<file path="src/rtl/tone_sequencer.sv">
// Purpose : plays {note, duration} entries from a synchronous score ROM as a square wave.
// Latency : score_data sampled 2 cycles after score_addr changes; 2-cycle gap between notes.
// Backpressure: none; start is ignored while busy, stop aborts from any state on the next cycle.
//
// Optional feature macro: TONE_SEQ_LOOP_EN
//   defined   -> the terminator entry (dur == 0) restarts the score at address 0
//                and busy stays high until stop or rst; done still pulses per pass.
//   undefined -> the terminator returns the sequencer to IDLE.
//
// Ports:
//   clk, rst     system clock, asynchronous active-high reset
//   start        1-cycle pulse, begins playback at address 0 (IDLE only)
//   stop         1-cycle pulse, aborts playback (wins over start)
//   score_addr   ROM address; score_data = {note[23:16], dur[15:0]} one cycle later
//   note_num     registered note number to the external note-to-frequency scaler
//   freq_x100    scaler result (Hz x100), combinational from note_num
//   tone_out     square wave for the audio PWM pin
//   busy         high whenever the sequencer is not idle
//   done         1-cycle pulse when the terminator entry is reached
module tone_sequencer #(
  parameter int CLK_HZ  = 100_000_000,
  parameter int TICK_HZ = 1000,
  parameter int ADDR_W  = 8
) (
  input  logic              clk,
  input  logic              rst,
  input  logic              start,
  input  logic              stop,
  output logic [ADDR_W-1:0] score_addr,
  input  logic [23:0]       score_data,
  output logic [7:0]        note_num,
  input  logic [31:0]       freq_x100,
  output logic              tone_out,
  output logic              busy,
  output logic              done
);

  // Cycles per duration tick.
  localparam int TICK_DIV = CLK_HZ / TICK_HZ;
  localparam int PRE_W    = (TICK_DIV > 1) ? $clog2(TICK_DIV) : 1;
  localparam logic [PRE_W-1:0] PRE_LAST = PRE_W'(TICK_DIV - 1);

  // Phase wrap threshold: freq_x100 accumulates once per cycle, so crossing
  // CLK_HZ*50 corresponds to half a period of the requested frequency.
  localparam logic [40:0] ACC_LIM = 41'(64'(CLK_HZ) * 64'd50);

  typedef enum logic [1:0] {
    S_IDLE,
    S_FETCH,
    S_LOAD,
    S_PLAY
  } state_t;

  state_t            state;
  logic [15:0]       dur_cnt;
  logic [PRE_W-1:0]  presc;
  logic [39:0]       acc;
  logic              play_rest;

  logic [7:0]        score_note;
  logic [15:0]       score_dur;
  logic              note_is_rest;
  logic [40:0]       acc_sum;
  logic              tick_last;

  assign score_note = score_data[23:16];
  assign score_dur  = score_data[15:0];

  // Notes outside the scaler's 1..88 range play as silence; the scaler's
  // fallback output for such notes must never reach the accumulator.
  assign note_is_rest = (score_note == 8'd0) || (score_note > 8'd88);

  // One extra bit so the sum can never wrap before it is compared.
  assign acc_sum   = {1'b0, acc} + {9'd0, freq_x100};
  assign tick_last = (presc == PRE_LAST);

  always_ff @(posedge clk or posedge rst) begin
    if (rst) begin
      state      <= S_IDLE;
      score_addr <= '0;
      note_num   <= '0;
      tone_out   <= 1'b0;
      busy       <= 1'b0;
      done       <= 1'b0;
      dur_cnt    <= '0;
      presc      <= '0;
      acc        <= '0;
      play_rest  <= 1'b0;
    end else if (stop) begin
      // Abort from any state; the address is deliberately left where it was.
      state     <= S_IDLE;
      note_num  <= '0;
      tone_out  <= 1'b0;
      busy      <= 1'b0;
      done      <= 1'b0;
      dur_cnt   <= '0;
      presc     <= '0;
      acc       <= '0;
      play_rest <= 1'b0;
    end else begin
      done <= 1'b0;
      case (state)
        S_IDLE: begin
          if (start) begin
            state      <= S_FETCH;
            score_addr <= '0;
            busy       <= 1'b1;
          end
        end

        // score_addr is stable this cycle; the ROM registers it at this edge,
        // so the word is on score_data during LOAD.
        S_FETCH: begin
          state <= S_LOAD;
        end

        S_LOAD: begin
          if (score_dur == 16'd0) begin
            done     <= 1'b1;
            tone_out <= 1'b0;
`ifdef TONE_SEQ_LOOP_EN
            score_addr <= '0;
            state      <= S_FETCH;
`else
            state      <= S_IDLE;
            busy       <= 1'b0;
`endif
          end else begin
            note_num  <= score_note;
            dur_cnt   <= score_dur;
            presc     <= '0;
            acc       <= '0;
            play_rest <= note_is_rest;
            // A tone keeps its level across the gap; a rest silences at once.
            if (note_is_rest) begin
              tone_out <= 1'b0;
            end
            state <= S_PLAY;
          end
        end

        S_PLAY: begin
          // Tone generation.
          if (play_rest) begin
            acc <= '0;
          end else if (acc_sum >= ACC_LIM) begin
            acc      <= 40'(acc_sum - ACC_LIM);
            tone_out <= ~tone_out;
          end else begin
            acc <= acc_sum[39:0];
          end

          // Duration timing: the note ends on the last cycle of its last tick,
          // giving exactly dur*TICK_DIV cycles in PLAY.
          if (tick_last) begin
            presc   <= '0;
            dur_cnt <= dur_cnt - 16'd1;
            if (dur_cnt == 16'd1) begin
              score_addr <= score_addr + ADDR_W'(1);
              state      <= S_FETCH;
            end
          end else begin
            presc <= presc + PRE_W'(1);
          end
        end

        default: begin
          state <= S_IDLE;
          busy  <= 1'b0;
        end
      endcase
    end
  end

endmodule

</file>
<file path="config.mk">
export PLATFORM = asap7
export DESIGN_NAME = tone_sequencer
export DESIGN_NICKNAME = d
export VERILOG_FILES = /design/src/rtl/tone_sequencer.sv
export SDC_FILE = /design/constraint.sdc
export NUM_CORES = 1
export LEC_CHECK = 0
export BUFFER_PORTS_ARGS = -buffer_cell BUFx2_ASAP7_75t_R
export CORE_UTILIZATION = 66
export CORNER = TC
export CTS_CLUSTER_DIAMETER = 15
export DETAILED_ROUTE_END_ITERATION = 10
export HOLD_SLACK_MARGIN = 3.0
export MAX_ROUTING_LAYER = M5
export PLACE_DENSITY = 0.88
export SLEW_MARGIN = 20
export SYNTH_ARGS = -nofsm -noshare
export SYNTH_HDL_FRONTEND = slang
export SYNTH_SLANG_ARGS = --single-unit
export TNS_END_PERCENT = 1
</file>
<file path="constraint.sdc">
# times in ps, capacitances in fF
create_clock -name clk -period 1250 [get_ports clk]
set_input_delay 125 -clock clk [delete_from_list [all_inputs] [get_ports clk]]
set_output_delay 125 -clock clk [all_outputs]
set_load 3 [all_outputs]
</file>
; ---- After elaboration in Yosys (flattened, before gate mapping)
; Index checks and enable logic that the tools add are counted.
[classes]
eq_ne = 17
reduce_logical = 15
addsub = 5
n_lt_le_gt_ge = 2
n_bitwise = 2
n_mux = 42
[op_table]
columns = op, n
row1 = $mux W40, 4
row2 = $pmux W40 S2, 1
row3 = $mux W17, 3
row4 = $mux W16, 3
row5 = $mux W8, 6
row6 = $add A40 B32 Y41, 1
row7 = $ge A41 B33 Y1 const B, 1
row8 = $sub A40 B33 Y40 const B, 1
row9 = $pmux W17 S2, 1
row10 = $pmux W16 S2, 1
row11 = $ne A3 B3 Y1 const B, 7
row12 = $add A17 B1 Y17 const B, 1
row13 = $eq A17 B17 Y1 const B, 1
row14 = $eq A16 B1 Y1 const B, 1
row15 = $logic_not A16 Y1, 1
row16 = $pmux W8 S2, 1
row17 = $sub A16 B1 Y16 const B, 1
row18 = $mux W1, 14
row19 = $mux W2, 5
row20 = $reduce_and A3 Y1, 3
row21 = $add A8 B1 Y8 const B, 1
row22 = $gt A8 B7 Y1 const B, 1
row23 = $logic_not A8 Y1, 1
row24 = $ne A2 B2 Y1 const B, 4
row25 = 13 further kinds, 19
[word_totals]
ff_bits = 95
output_inout_bits = 19
elab_cells = 93

; ---- Longest topological paths before layout
; Gate-level depths: netlist (run 1).
[logic_depth]
depth_word = 6
ltp_mapped = 18

; ---- Least setup slack after synthesis (run 1)
; No wires, ideal clock.
[synth_timing]
path_type = input to register
startpoint = input port freq_x100[0]
endpoint = register acc[20]
setup_ps = 21.8
arrival_ps = 680.3
path_stages = 17
setup_slack_ps = 547.9
cell_sequence = INVx1 NOR2x1 FAx1 OA211x2 OR4x1 AO21x1 AND3x1 XOR2x2 OR3x1 OR4x1 OA21x2 OAI21x1 AOI211x1 BUFx3 OR3x1 XOR2x2 AO32x1
[synth_between]
elab_chain_cells = 6
word_cells_on_any_way = 7
[synth_lines]
columns = item, line_no
row1 = start: declaration, 32  ; input logic [31:0] freq_x100,
row2 = $add A40 B32 Y41 *, 74  ; assign acc_sum = {1'b0, acc} + {9'd0, freq_x100};
row3 = $sub A40 B33 Y40 or $ge A41 B33 Y1 (tied branches), "147, 146"
row4 = $mux W40 *, 146  ; end else if (acc_sum >= ACC_LIM) begin
row5 = $mux W40 *, 144  ; if (play_rest) begin
row6 = $pmux W40 S2 *, 102  ; case (state)
row7 = $mux W40 *, 89  ; end else if (stop) begin
row8 = end signal: assignment, 147  ; acc <= 40'(acc_sum - ACC_LIM);
row9 = end signal: assignment, 150  ; acc <= acc_sum[39:0];
row10 = end: declaration, 57  ; logic [39:0] acc;
; Mark *: on every way between the ends. The rest lies on a longest branch, timed or not.
; A chain may end at the register's enable or synchronous reset.

; ---- Worst setup path after layout (run 1)
[layout_timing]
startpoint = input port freq_x100[0]
endpoint = register acc[22]
; Same word-level chain as after synthesis.

==> results of run 1 <==
## flip-flops by register name (all words and copies together) (netlist names)
register and count:
acc 40, busy 1, done 1, dur_cnt 16, note_num 8, play_rest 1, presc 17, score_addr 8
state 2, tone_out 1
## cell type report
| cell class | instances | area, um2 |
|---|---|---|
| multi-input combinational | 748 | 83.5 |
| fill | 985 | 46.9 |
| sequential | 95 | 36.0 |
| timing repair buffer | 80 | 5.86 |
| inverter | 97 | 4.27 |
| tie | 95 | 4.16 |
| tap | 100 | 2.92 |
| clock inverter | 7 | 1.36 |
| clock buffer | 9 | 0.919 |
## power groups by stage
stage | sequential (uW) | combinational [uW] | clock, uW
4_1_cts | 65.7 | 68.5 | 53.5
2_1_floorplan | 65.8 | 58.1 | 0
3_5_place_dp | 67.6 | 68.3 | 0
3_3_place_gp | 67.5 | 67.7 | 0
5_1_grt | 66.1 | 72.1 | 56.3
6_report | 65.8 | 69.2 | 53.0
## cells by family after synthesis
logic type	count (synthesis)	share of synthesized area, %
flops	95	28.6
fa+ha+maj	12	1.31
simple gates	350	25.6
xor+xnor	90	11.5
buf+inv	125	5.02
other cells	1	0.0348
compound gates	296	27.9
## through the flow
step	instances	worst slack, ps
after CTS	1231	526
after global placement	1215	463
after detailed placement	1215	450
after floorplan	1063	548
after global routing	1231	493
final	1231	517
## cells in the final DEF, fill, tap and decap left out, types with 3 or more instances in the layout
cell type    instances
BUFx4                9
AOI22x1              4
XNOR2x2             71
AO32x1              32
OR2x2               30
XOR2x2              17
NOR3x1               4
AND4x1              24
AO221x1             10
NOR2x1              25
AOI21x1             29
AO211x2              6
OAI22x1             14
INVx4                3
OAI21x1             39
MAJx2               11
AOI221x1             3
TIEHIx1             95
OR3x1               39
OA211x2             33
AO21x1              60
AND5x1               7
NAND2x1             66
OR5x1                3
AOI211x1             9
AO22x1              13
AND3x1              63
NAND3x1              7
BUFx2               78
AND2x2              69
OR4x1               13
INVx1               96
DFFASRHQNx1         95
OA21x2              39
## final timing paths
check | to | slack [ps] | cells past startpoint
setup / recovery | acc[22] | 517 | 19
hold / removal | dur_cnt[3] | 60 | 1
setup reg to reg | acc[22] | 518 | 17
hold reg to reg | dur_cnt[3] | 60 | 1
max in group asynchronous | acc[17] | 1030 | 3
min in group asynchronous | presc[13] | 73 | 2
## worst max-delay path, delay by kind of cell
kind / cells / cell delay [ps]
simple gates: 6 / 235
xor+xnor: 2 / 64
compound gates: 6 / 211
buf+inv: 4 / 107
fa+ha+maj: 1 / 28
## routing by layer
metal / track usage, % / wire (um)
M7: - / 0
M6: - / 0
M5: 2.86 / 65
M4: 1.80 / 289
M3: 27.3 / 1370
M2: 30.7 / 939
==> metrics.txt, run 1 <==
Bufs on Longest Clock Path 2; CTS buffer count 9; CP max-delay cell AOI211x1; crit-path cells BUFx2 > INVx1 > NOR2x1 > FAx1 > INVx1 > AOI221x1 > OR4x1 > AO21x1 > AND3x1 > XOR2x2 > OR3x1 > OR4x1 > OA21x2 > OAI21x1 > AOI211x1 > BUFx3 > OR4x1 > XOR2x2 > AO32x1; dpl hpwl 2040 um; clock share of power 28.2%; critical path required time 1298 ps; Total Neg Setup Slack 0 ps; Setup-failing EPs final 0; asr flop ratio synth 100%; CP most frequent cell OR4x1; Main synth FF type DFFASRHQNx1; crit-path max FO 17; Die Wd 15.8 um; area of the core 186 um2; Worst-Margin Slew 222 ps; final core utilization 74.8%; DR WL/cell 2.16 um; ANT nets after route 0; chip height 15.8 um; Slew headroom 30.6%; Critical Path AT 781 ps; CP peak stage delay 60 ps; top-area cell type share of the netlist area 28.6%; outcome finished, final reports clean; Initial Utilization 67.7%; Die ar. 250 um2; GP Congestion 0.690; H-tree depth 3; Syn-to-layout area delta 10.4%; Final Cycle Share 58.6%; Syn Area/Cell 0.130 um2; sequential share of the synthesized area 28.6%; CTS root buffer BUFx4; Post-Syn Area 126 um2; I/O Pins 79; Port Buf Inserts 78; post-synth cell types 39; Final #Nets 1,187; Sw Pwr 81.5 uW; DR iter-0 viols 248; aggregate global-route resource usage 16.8%; top-count cell post-synth INVx1; Pwr Density 1350 nW/um2; vias after detailed routing 9,970; Comb pwr share 36.8%; Max Slew Vio Count 0; share of cells above drive strength 1 33.4%; RSZ-0062 raised after global routing false; FP Rows 50; largest cells by area after synthesis DFFASRHQNx1, XNOR2x2, AND2x2; dpl cell area 137 um2; Critical Path Source freq_x100[0]; GR Overflow Total 0; Sw Share 43.3%; Yosys reg bits 95; Residual DRC 0; hold_buf cts 0; Final Critical Period 733 ps; area leader, netlist DFFASRHQNx1; maximum vdd ir drop 0.000654 V; TritonCTS clock tree done; largest net degree at the start of global routing 65; Final Hold Viols 0; Hold Path Class flop to flop; Fmax achieved 1360 MHz; Yosys warning count 1; CP endpoint kind flop; Hold Crit Start dur_cnt[3]; Fin Hold WS 59.9 ps; post-CTS sizing 0; Post-CTS Setup Repair Bufs 0; internal power 106 uW; LEAKAGE 0.105 uW; Flop pwr share 35.0%; RR Startpoint acc[1]; # diodes 0; fin area 139 um2; cells after synthesis 969; most instantiated cells after synthesis INVx1, DFFASRHQNx1, XNOR2x2, AND2x2, NAND2x1; vias in the first global route 8,921; max-cap viol count 0; Worst-path clk slew 31 ps; Worst Skew 5.31 ps; drt pass-1 iters 4; TritonCTS Sinks 95; Clk Latency, worst-skew pair 69 ps; vias per cell 8.10; total power 188 uW; first-pass GRT wire length 4270 um; critical path class input pin to flop; Critical Path Source Type input pin; drt total wl 2660 um
No activity file was read; power rests on OpenSTA's default activity.
==> inputs of run 2 (changes only) <==
--- a/config.mk
+++ b/config.mk
@@ -6,13 +6,13 @@
 export NUM_CORES = 1
 export LEC_CHECK = 0
 export BUFFER_PORTS_ARGS = -buffer_cell BUFx2_ASAP7_75t_R
-export CORE_UTILIZATION = 66
+export CORE_UTILIZATION = 56
 export CORNER = TC
 export CTS_CLUSTER_DIAMETER = 15
 export DETAILED_ROUTE_END_ITERATION = 10
 export HOLD_SLACK_MARGIN = 3.0
 export MAX_ROUTING_LAYER = M5
-export PLACE_DENSITY = 0.88
+export PLACE_DENSITY = 0.8
 export SLEW_MARGIN = 20
 export SYNTH_ARGS = -nofsm -noshare
 export SYNTH_HDL_FRONTEND = slang
==> constraint.sdc (replaced) <==
# times in ps, capacitances in fF
create_clock -name clk -period 640 [get_ports clk]
set_input_delay 64 -clock clk [delete_from_list [all_inputs] [get_ports clk]]
set_output_delay 64 -clock clk [all_outputs]
set_load 3 [all_outputs]
==> run 2 against run 1 <==
Net effect: clock skew grew 1.6 ps; final area grew 1.6%; setup slack lost 500 ps; die area grew 16%; sequential share of layout area shrank 0.41 points; flip-flop and latch count is the same; non-clock buffer count grew 22; clock power grew 110%; global-route usage shrank 2.5 points; total power grew 99%; core utilization shrank 11 points; largest cell class unchanged.
==> metrics.txt, run 2 (synthesis results as in run 1) <==
outcome finished, final reports clean; maximum vdd ir drop 0.00126 V (+93%); largest net degree at the start of global routing 56 (-14%); Bufs on Longest Clock Path 2 (unchanged); RSZ-0062 raised after global routing false; Fillers 1,203 (+22%); critical path required time 704 ps (-594 ps); crit-path cells XNOR2x2 > AND4x1 > AND4x1 > OA211x2 > AO211x2 > AO221x1 > AND3x1 > XNOR2x2 > OR2x2 > OR4x1 > AOI211x1 > BUFx3 > BUFx6f > OR2x2 > XNOR2x2 > AO32x1; most common cell after layout, fill and taps aside INVx1; LEAKAGE 0.109 uW (+4.2%); area of the core 222 um2 (+19%); Die ar. 289 um2 (+16%); first-pass GRT wire length 4220 um (-1.1%); TritonCTS Sinks 95 (unchanged); M3 wire length 1330 um (-2.6%); drt pass-1 iters 4 (unchanged); Worst Skew 6.88 ps (+1.57 ps); ANT nets after route 0 (unchanged); Critical Path Source Type flop; Fmax achieved 1600 MHz; vias per cell 7.93 (-2.0%); Hold Path Class input pin to flop; Reg area 36.0 um2 (unchanged); max-cap viol count 0 (unchanged); CP peak stage delay 85 ps (+24 ps); final worst slack 16.6 ps (-501 ps); Multi-input gate area 83.5 um2 (unchanged); DR WL/cell 2.11 um (-2.3%); Final #Nets 1,209 (+1.9%); hold_buf cts 0 (unchanged); most frequent cells in the layout INVx1, DFFASRHQNx1, TIEHIx1; GR Overflow Total 0 (unchanged); Critical Path AT 688 ps (-93 ps); DR iter-0 viols 324 (+31%); TritonCTS clock tree done; CTS buffer count 9 (unchanged); Syn-to-layout area delta 12.2%; Initial Utilization 56.7% (-11 points); Port Buf Inserts 78 (unchanged); critical path class flop to flop; CP max-delay cell DFFASRHQNx1; chip height 17.0 um (+7.5%); vias in the first global route 8,776 (-1.6%); Slew headroom 34.9% (+4.3 points); Max Slew Vio Count 0 (unchanged); H-tree depth 3 (unchanged); vias after detailed routing 10,000 (+0.50%); Final Critical Period 623 ps; # diodes 0 (unchanged); Top Registers acc x40, presc x17, dur_cnt x16; number of flip-flops in the largest register 40 (unchanged); CTS root buffer BUFx4; crit-path max FO 6 (-11); FP Rows 55 (+10%); wl on M2 1010 um (+7.2%); M4 wire length 267 um (-7.6%); total power 375 uW (+99%); Post-Place Worst Slack -14.0 ps (-464 ps); Die Wd 17.0 um (+7.5%); CP endpoint kind flop; CP most frequent cell XNOR2x2; Pwr Density 2660 nW/um2 (+96%); I/O Pins 79 (unchanged); Final Cycle Share 97.4%; Setup-failing EPs final 0 (unchanged); Largest Register acc; Final Hold Viols 0 (unchanged); Worst-path clk slew 35 ps (+3 ps); Residual DRC 0 (unchanged); dpl hpwl 2040 um (+0.14%); share of cells above drive strength 1 34.7% (+1.3 points); Clk Latency, worst-skew pair 70 ps (about the same); Fin Hold WS 12.3 ps (-47.6 ps); aggregate global-route resource usage 14.4% (-2.5 points); GP Congestion 0.680 (-1.4%); Worst-Margin Slew 208 ps (-13.7 ps); drt total wl 2670 um (+0.26%)
[run 2: cell types whose count changed in the layout (fill, tap and decap cells not counted)]
| cell | before | now |
|---|---|---|
| BUFx3 | 2 | 22 |
| INVx4 | 3 | 0 |
| BUFx6f | 0 | 2 |
| INVx6 | 0 | 2 |
| CKINVDCx10 | 0 | 1 |
| CKINVDCx6p67 | 1 | 0 |
| CKINVDCx8 | 1 | 0 |
| INVx5 | 1 | 2 |
| INVx8 | 0 | 1 |
[run 2: area by class of cell]
class	count	area share (%)
multi-input combinational	748	59.1
sequential	95	25.5
timing repair buffer	102	5.60
inverter	97	3.02
tie	95	2.94
tap	110	2.27
clock inverter	7	0.888
clock buffer	9	0.650
[run 2: power by group]
group / total, uW / switching, uW / internal [uW]
Clock: 109 / 74.8 / 34.6
Sequential: 128 / 12.2 / 116
Combinational: 138 / 76.6 / 61.0
Total: 375 / 164 / 212
[run 2: per-layer routing]
metal / track usage, % / part of all wire [%]
M7: - / 0
M6: - / 0
M5: 1.99 / 2.3
M4: 1.83 / 10
M3: 22.9 / 50
M2: 27.0 / 38
[run 2: worst max-delay path: cells and delay by family (launching register included)]
| kind | cells | cell delay, ps |
|---|---|---|
| AOI/OAI and AO/OA | 5 | 160 |
| xor gates and xnor gates | 3 | 120 |
| buffers and inverters | 2 | 51 |
| DFF | 1 | 85 |
| and+or+nand+nor | 6 | 197 |
[run 2: path summary, 6_finish.rpt]
kind                            cells after the start          end          start  slack (ps)
worst min register to register                      1   dur_cnt[3]     dur_cnt[3]          59
min in group asynchronous                           2  dur_cnt[11]            rst          15
max in group asynchronous                           3      acc[19]            rst         482
worst min-delay path                                3   dur_cnt[4]  score_data[4]          12
worst max register to register                     16      acc[11]         acc[5]          17
worst max-delay path                               16      acc[11]         acc[5]          17
[run 2: what timing repair did]
action / CTS / global route
setup buffers: 2 / 3
pin swaps: 0 / 4
endpoints found under the setup margin: 1 / 7
hold endpoints to repair: 0 / 0
gates resized for setup: 0 / 0
[run 2: metrics by stage]
stage	instance area, um2	util (%)	TNS (ps)	instances
global route	141	63.6	0	1263
finish	141	63.6	0	1263
detailed placement	139	62.4	-16.1	1242
floorplan	130	-	0	1063
global placement	139	62.4	-6.21	1242
CTS	141	63.4	0	1260
==> inputs of run 3 (changes only) <==
==> constraint.sdc (replaced) <==
# times in ps, capacitances in fF
create_clock -name clk -period 540 [get_ports clk]
set_input_delay 54 -clock clk [delete_from_list [all_inputs] [get_ports clk]]
set_output_delay 54 -clock clk [all_outputs]
set_load 3 [all_outputs]
==> run 3 against run 2 <==
Net effect: the flow now finishes with violations (negative setup slack); count of clock-buffer cells in the layout stayed put; core utilization up 6.9 points; final cell count up 13%; worst hold slack worse by 6.8 ps; combinational power grew 41%; die area is the same; total power increased by 25%; critical path type unchanged; final area increased by 11%; clock power up 15%; fmax is 3.7% higher; first-iteration DRC count is 10% lower.
==> metrics.txt, run 3 (synthesis results as in run 1) <==
outcome finished with violations; failing checks negative setup slack; Flop pwr share 31.9% (-2.3 points); crit-path max FO 6 (unchanged); vias in the first global route 9,691 (+10%); critical path class flop to flop; TritonCTS clock tree done; Worst-path clk slew 31 ps (-4 ps); Fmax achieved 1660 MHz (+3.7%); largest net degree at the start of global routing 70 (+25%); FP Rows 55 (unchanged); maximum vdd ir drop 0.00196 V (+56%); Largest Register acc; TritonCTS Sinks 95 (unchanged); RSZ-0062 raised after global routing true; dpl hpwl 2270 um (+11%); CTS root buffer BUFx4; Hold Crit Start score_data[7]; aggregate global-route resource usage 16.0% (+1.6 points); max-cap viol count 0 (unchanged); drt pass-1 iters 4 (unchanged); Die Wd 17.0 um (unchanged); Final Critical Period 601 ps (-22.1 ps); Initial Utilization 56.7% (unchanged); R2R cell count 17 (+1); Final #Nets 1,374 (+14%); GP Congestion 0.682 (+0.21%); I/O Pins 79 (unchanged); Sw Pwr 198 uW (+21%); Final Cycle Share 111% (+14 points); most frequent cells in the layout BUFx3, INVx1, DFFASRHQNx1, TIEHIx1, BUFx2; RR Endpoint acc[38]; Die ar. 289 um2 (unchanged); # diodes 0 (unchanged); Syn-to-layout area delta 24.4%; Critical Path Source Type flop; Setup-failing EPs final 32 (+32); LEAKAGE 0.136 uW (+24%); Pwr Density 3000 nW/um2 (+13%); DR iter-0 viols 290 (-10%); Clk Latency, worst-skew pair 71 ps (about the same); Top Registers acc x40, presc x17, dur_cnt x16; Sw Share 42.2% (-1.4 points); CP endpoint kind flop; Slew headroom 32.1% (-2.8 points); share of cells above drive strength 1 43.2% (+8.5 points); Comb pwr share 41.4% (+4.7 points); H-tree depth 3 (unchanged); Hold Path Class input pin to flop; DR WL/cell 2.03 um (-3.9%); vias per cell 7.45 (-6.1%); Final Hold Viols 0 (unchanged); final cell count without fillers 1,428 (+13%); Post-Place Worst Slack -72.8 ps (-58.9 ps); final worst slack -61.4 ps (-77.9 ps); chip height 17.0 um (unchanged); RR Startpoint acc[0]; Reg2Reg Setup Slack -61 ps (-78 ps); Bufs on Longest Clock Path 2 (unchanged); DP Cell Count 1,396 (+12%); ANT nets after route 0 (unchanged); Worst Skew 6.75 ps (-0.129 ps); Worst-Margin Slew 217 ps (+8.90 ps); Port Buf Inserts 78 (unchanged); vias after detailed routing 10,600 (+6.2%); critical path required time 605 ps (-99 ps); Hold Path Cell Cnt 3 (unchanged); clock share of power 26.7% (-2.4 points); first-pass GRT wire length 4650 um (+10%); Residual DRC 0 (unchanged); drt total wl 2900 um (+8.7%); most common cell after layout, fill and taps aside BUFx3; Critical Path AT 667 ps (-21 ps); number of flip-flops in the largest register 40 (unchanged); area of the core 222 um2 (unchanged); Fin Hold WS 5.51 ps (-6.80 ps); CTS buffer count 9 (unchanged); GR Overflow Total 0 (unchanged); Max Slew Vio Count 0 (unchanged); hold endpoint dur_cnt[7]; internal power 271 uW (+28%)
-- run 3: critical path: stages, from the launching register on --
cell	delay, ps
DFFASRHQNx1	70
NOR2x1	21
FAx1	27
INVx1	25
AO221x1	28
AND4x1	35
OA211x2	30
AO211x2	28
AO221x1	37
AND3x1	29
XNOR2x2	37
OR2x2	24
OR4x1	42
AOI211x1	26
BUFx3	32
AOI211x1	24
OA211x2	51
OR3x1	29
-- run 3: routing by layer --
layer  global-route usage [%]  wire length (um)  up-vias
M1                          -                 -     4074
M2                       30.2              1100     5819
M3                       25.8              1450      688
M4                       1.43               292       59
M5                       2.22                57        0
M6                          -                 0        0
M7                          -                 0        -
-- run 3: worst max-delay path by stage --
stage / start / endpoint / cells after the start
floorplan: acc[1] / acc[20] / 17
global placement: freq_x100[0] / acc[38] / 19
detailed placement: freq_x100[0] / acc[38] / 19
CTS: acc[0] / acc[38] / 17
global route: acc[0] / acc[38] / 17
finish: acc[0] / acc[38] / 17
-- run 3: cell type report --
type	instances	area, um2
Tie cell	95	4.16
Fill cell	1179	65.5
Multi-Input combinational cell	748	83.9
Clock buffer	9	0.919
Clock inverter	7	1.20
Inverter	97	4.29
Tap cell	110	3.21
Sequential cell	95	36.0
Timing Repair Buffer	267	22.9
-- run 3: repair_timing --
item	in CTS	in global routing
setup endpoints to repair	32	33
setup buffers	13	0
hold buffers	3	0
pin swaps	36	11
gates resized for setup	10	1
cloned	0	0
hold endpoints to repair	3	0
-- run 3: power groups by stage --
stage / combinational, uW / clock, uW / sequential [uW]
after detailed placement: 189 / 0 / 154
final: 194 / 125 / 150
after global routing: 202 / 132 / 151
after global placement: 187 / 0 / 154
after floorplan: 134 / 0 / 152
after CTS: 193 / 126 / 150
-- run 3: through the flow --
step           util, %  power, uW  instance area (um2)  TNS [ps]
2_1_floorplan        -        287                  130     -1703
5_1_grt           70.5        485                  157     -2065
3_3_place_gp      68.6        341                  152     -1571
6_report          70.5        469                  157     -1565
4_1_cts           70.4        469                  156     -1373
3_5_place_dp      68.6        343                  152     -1790
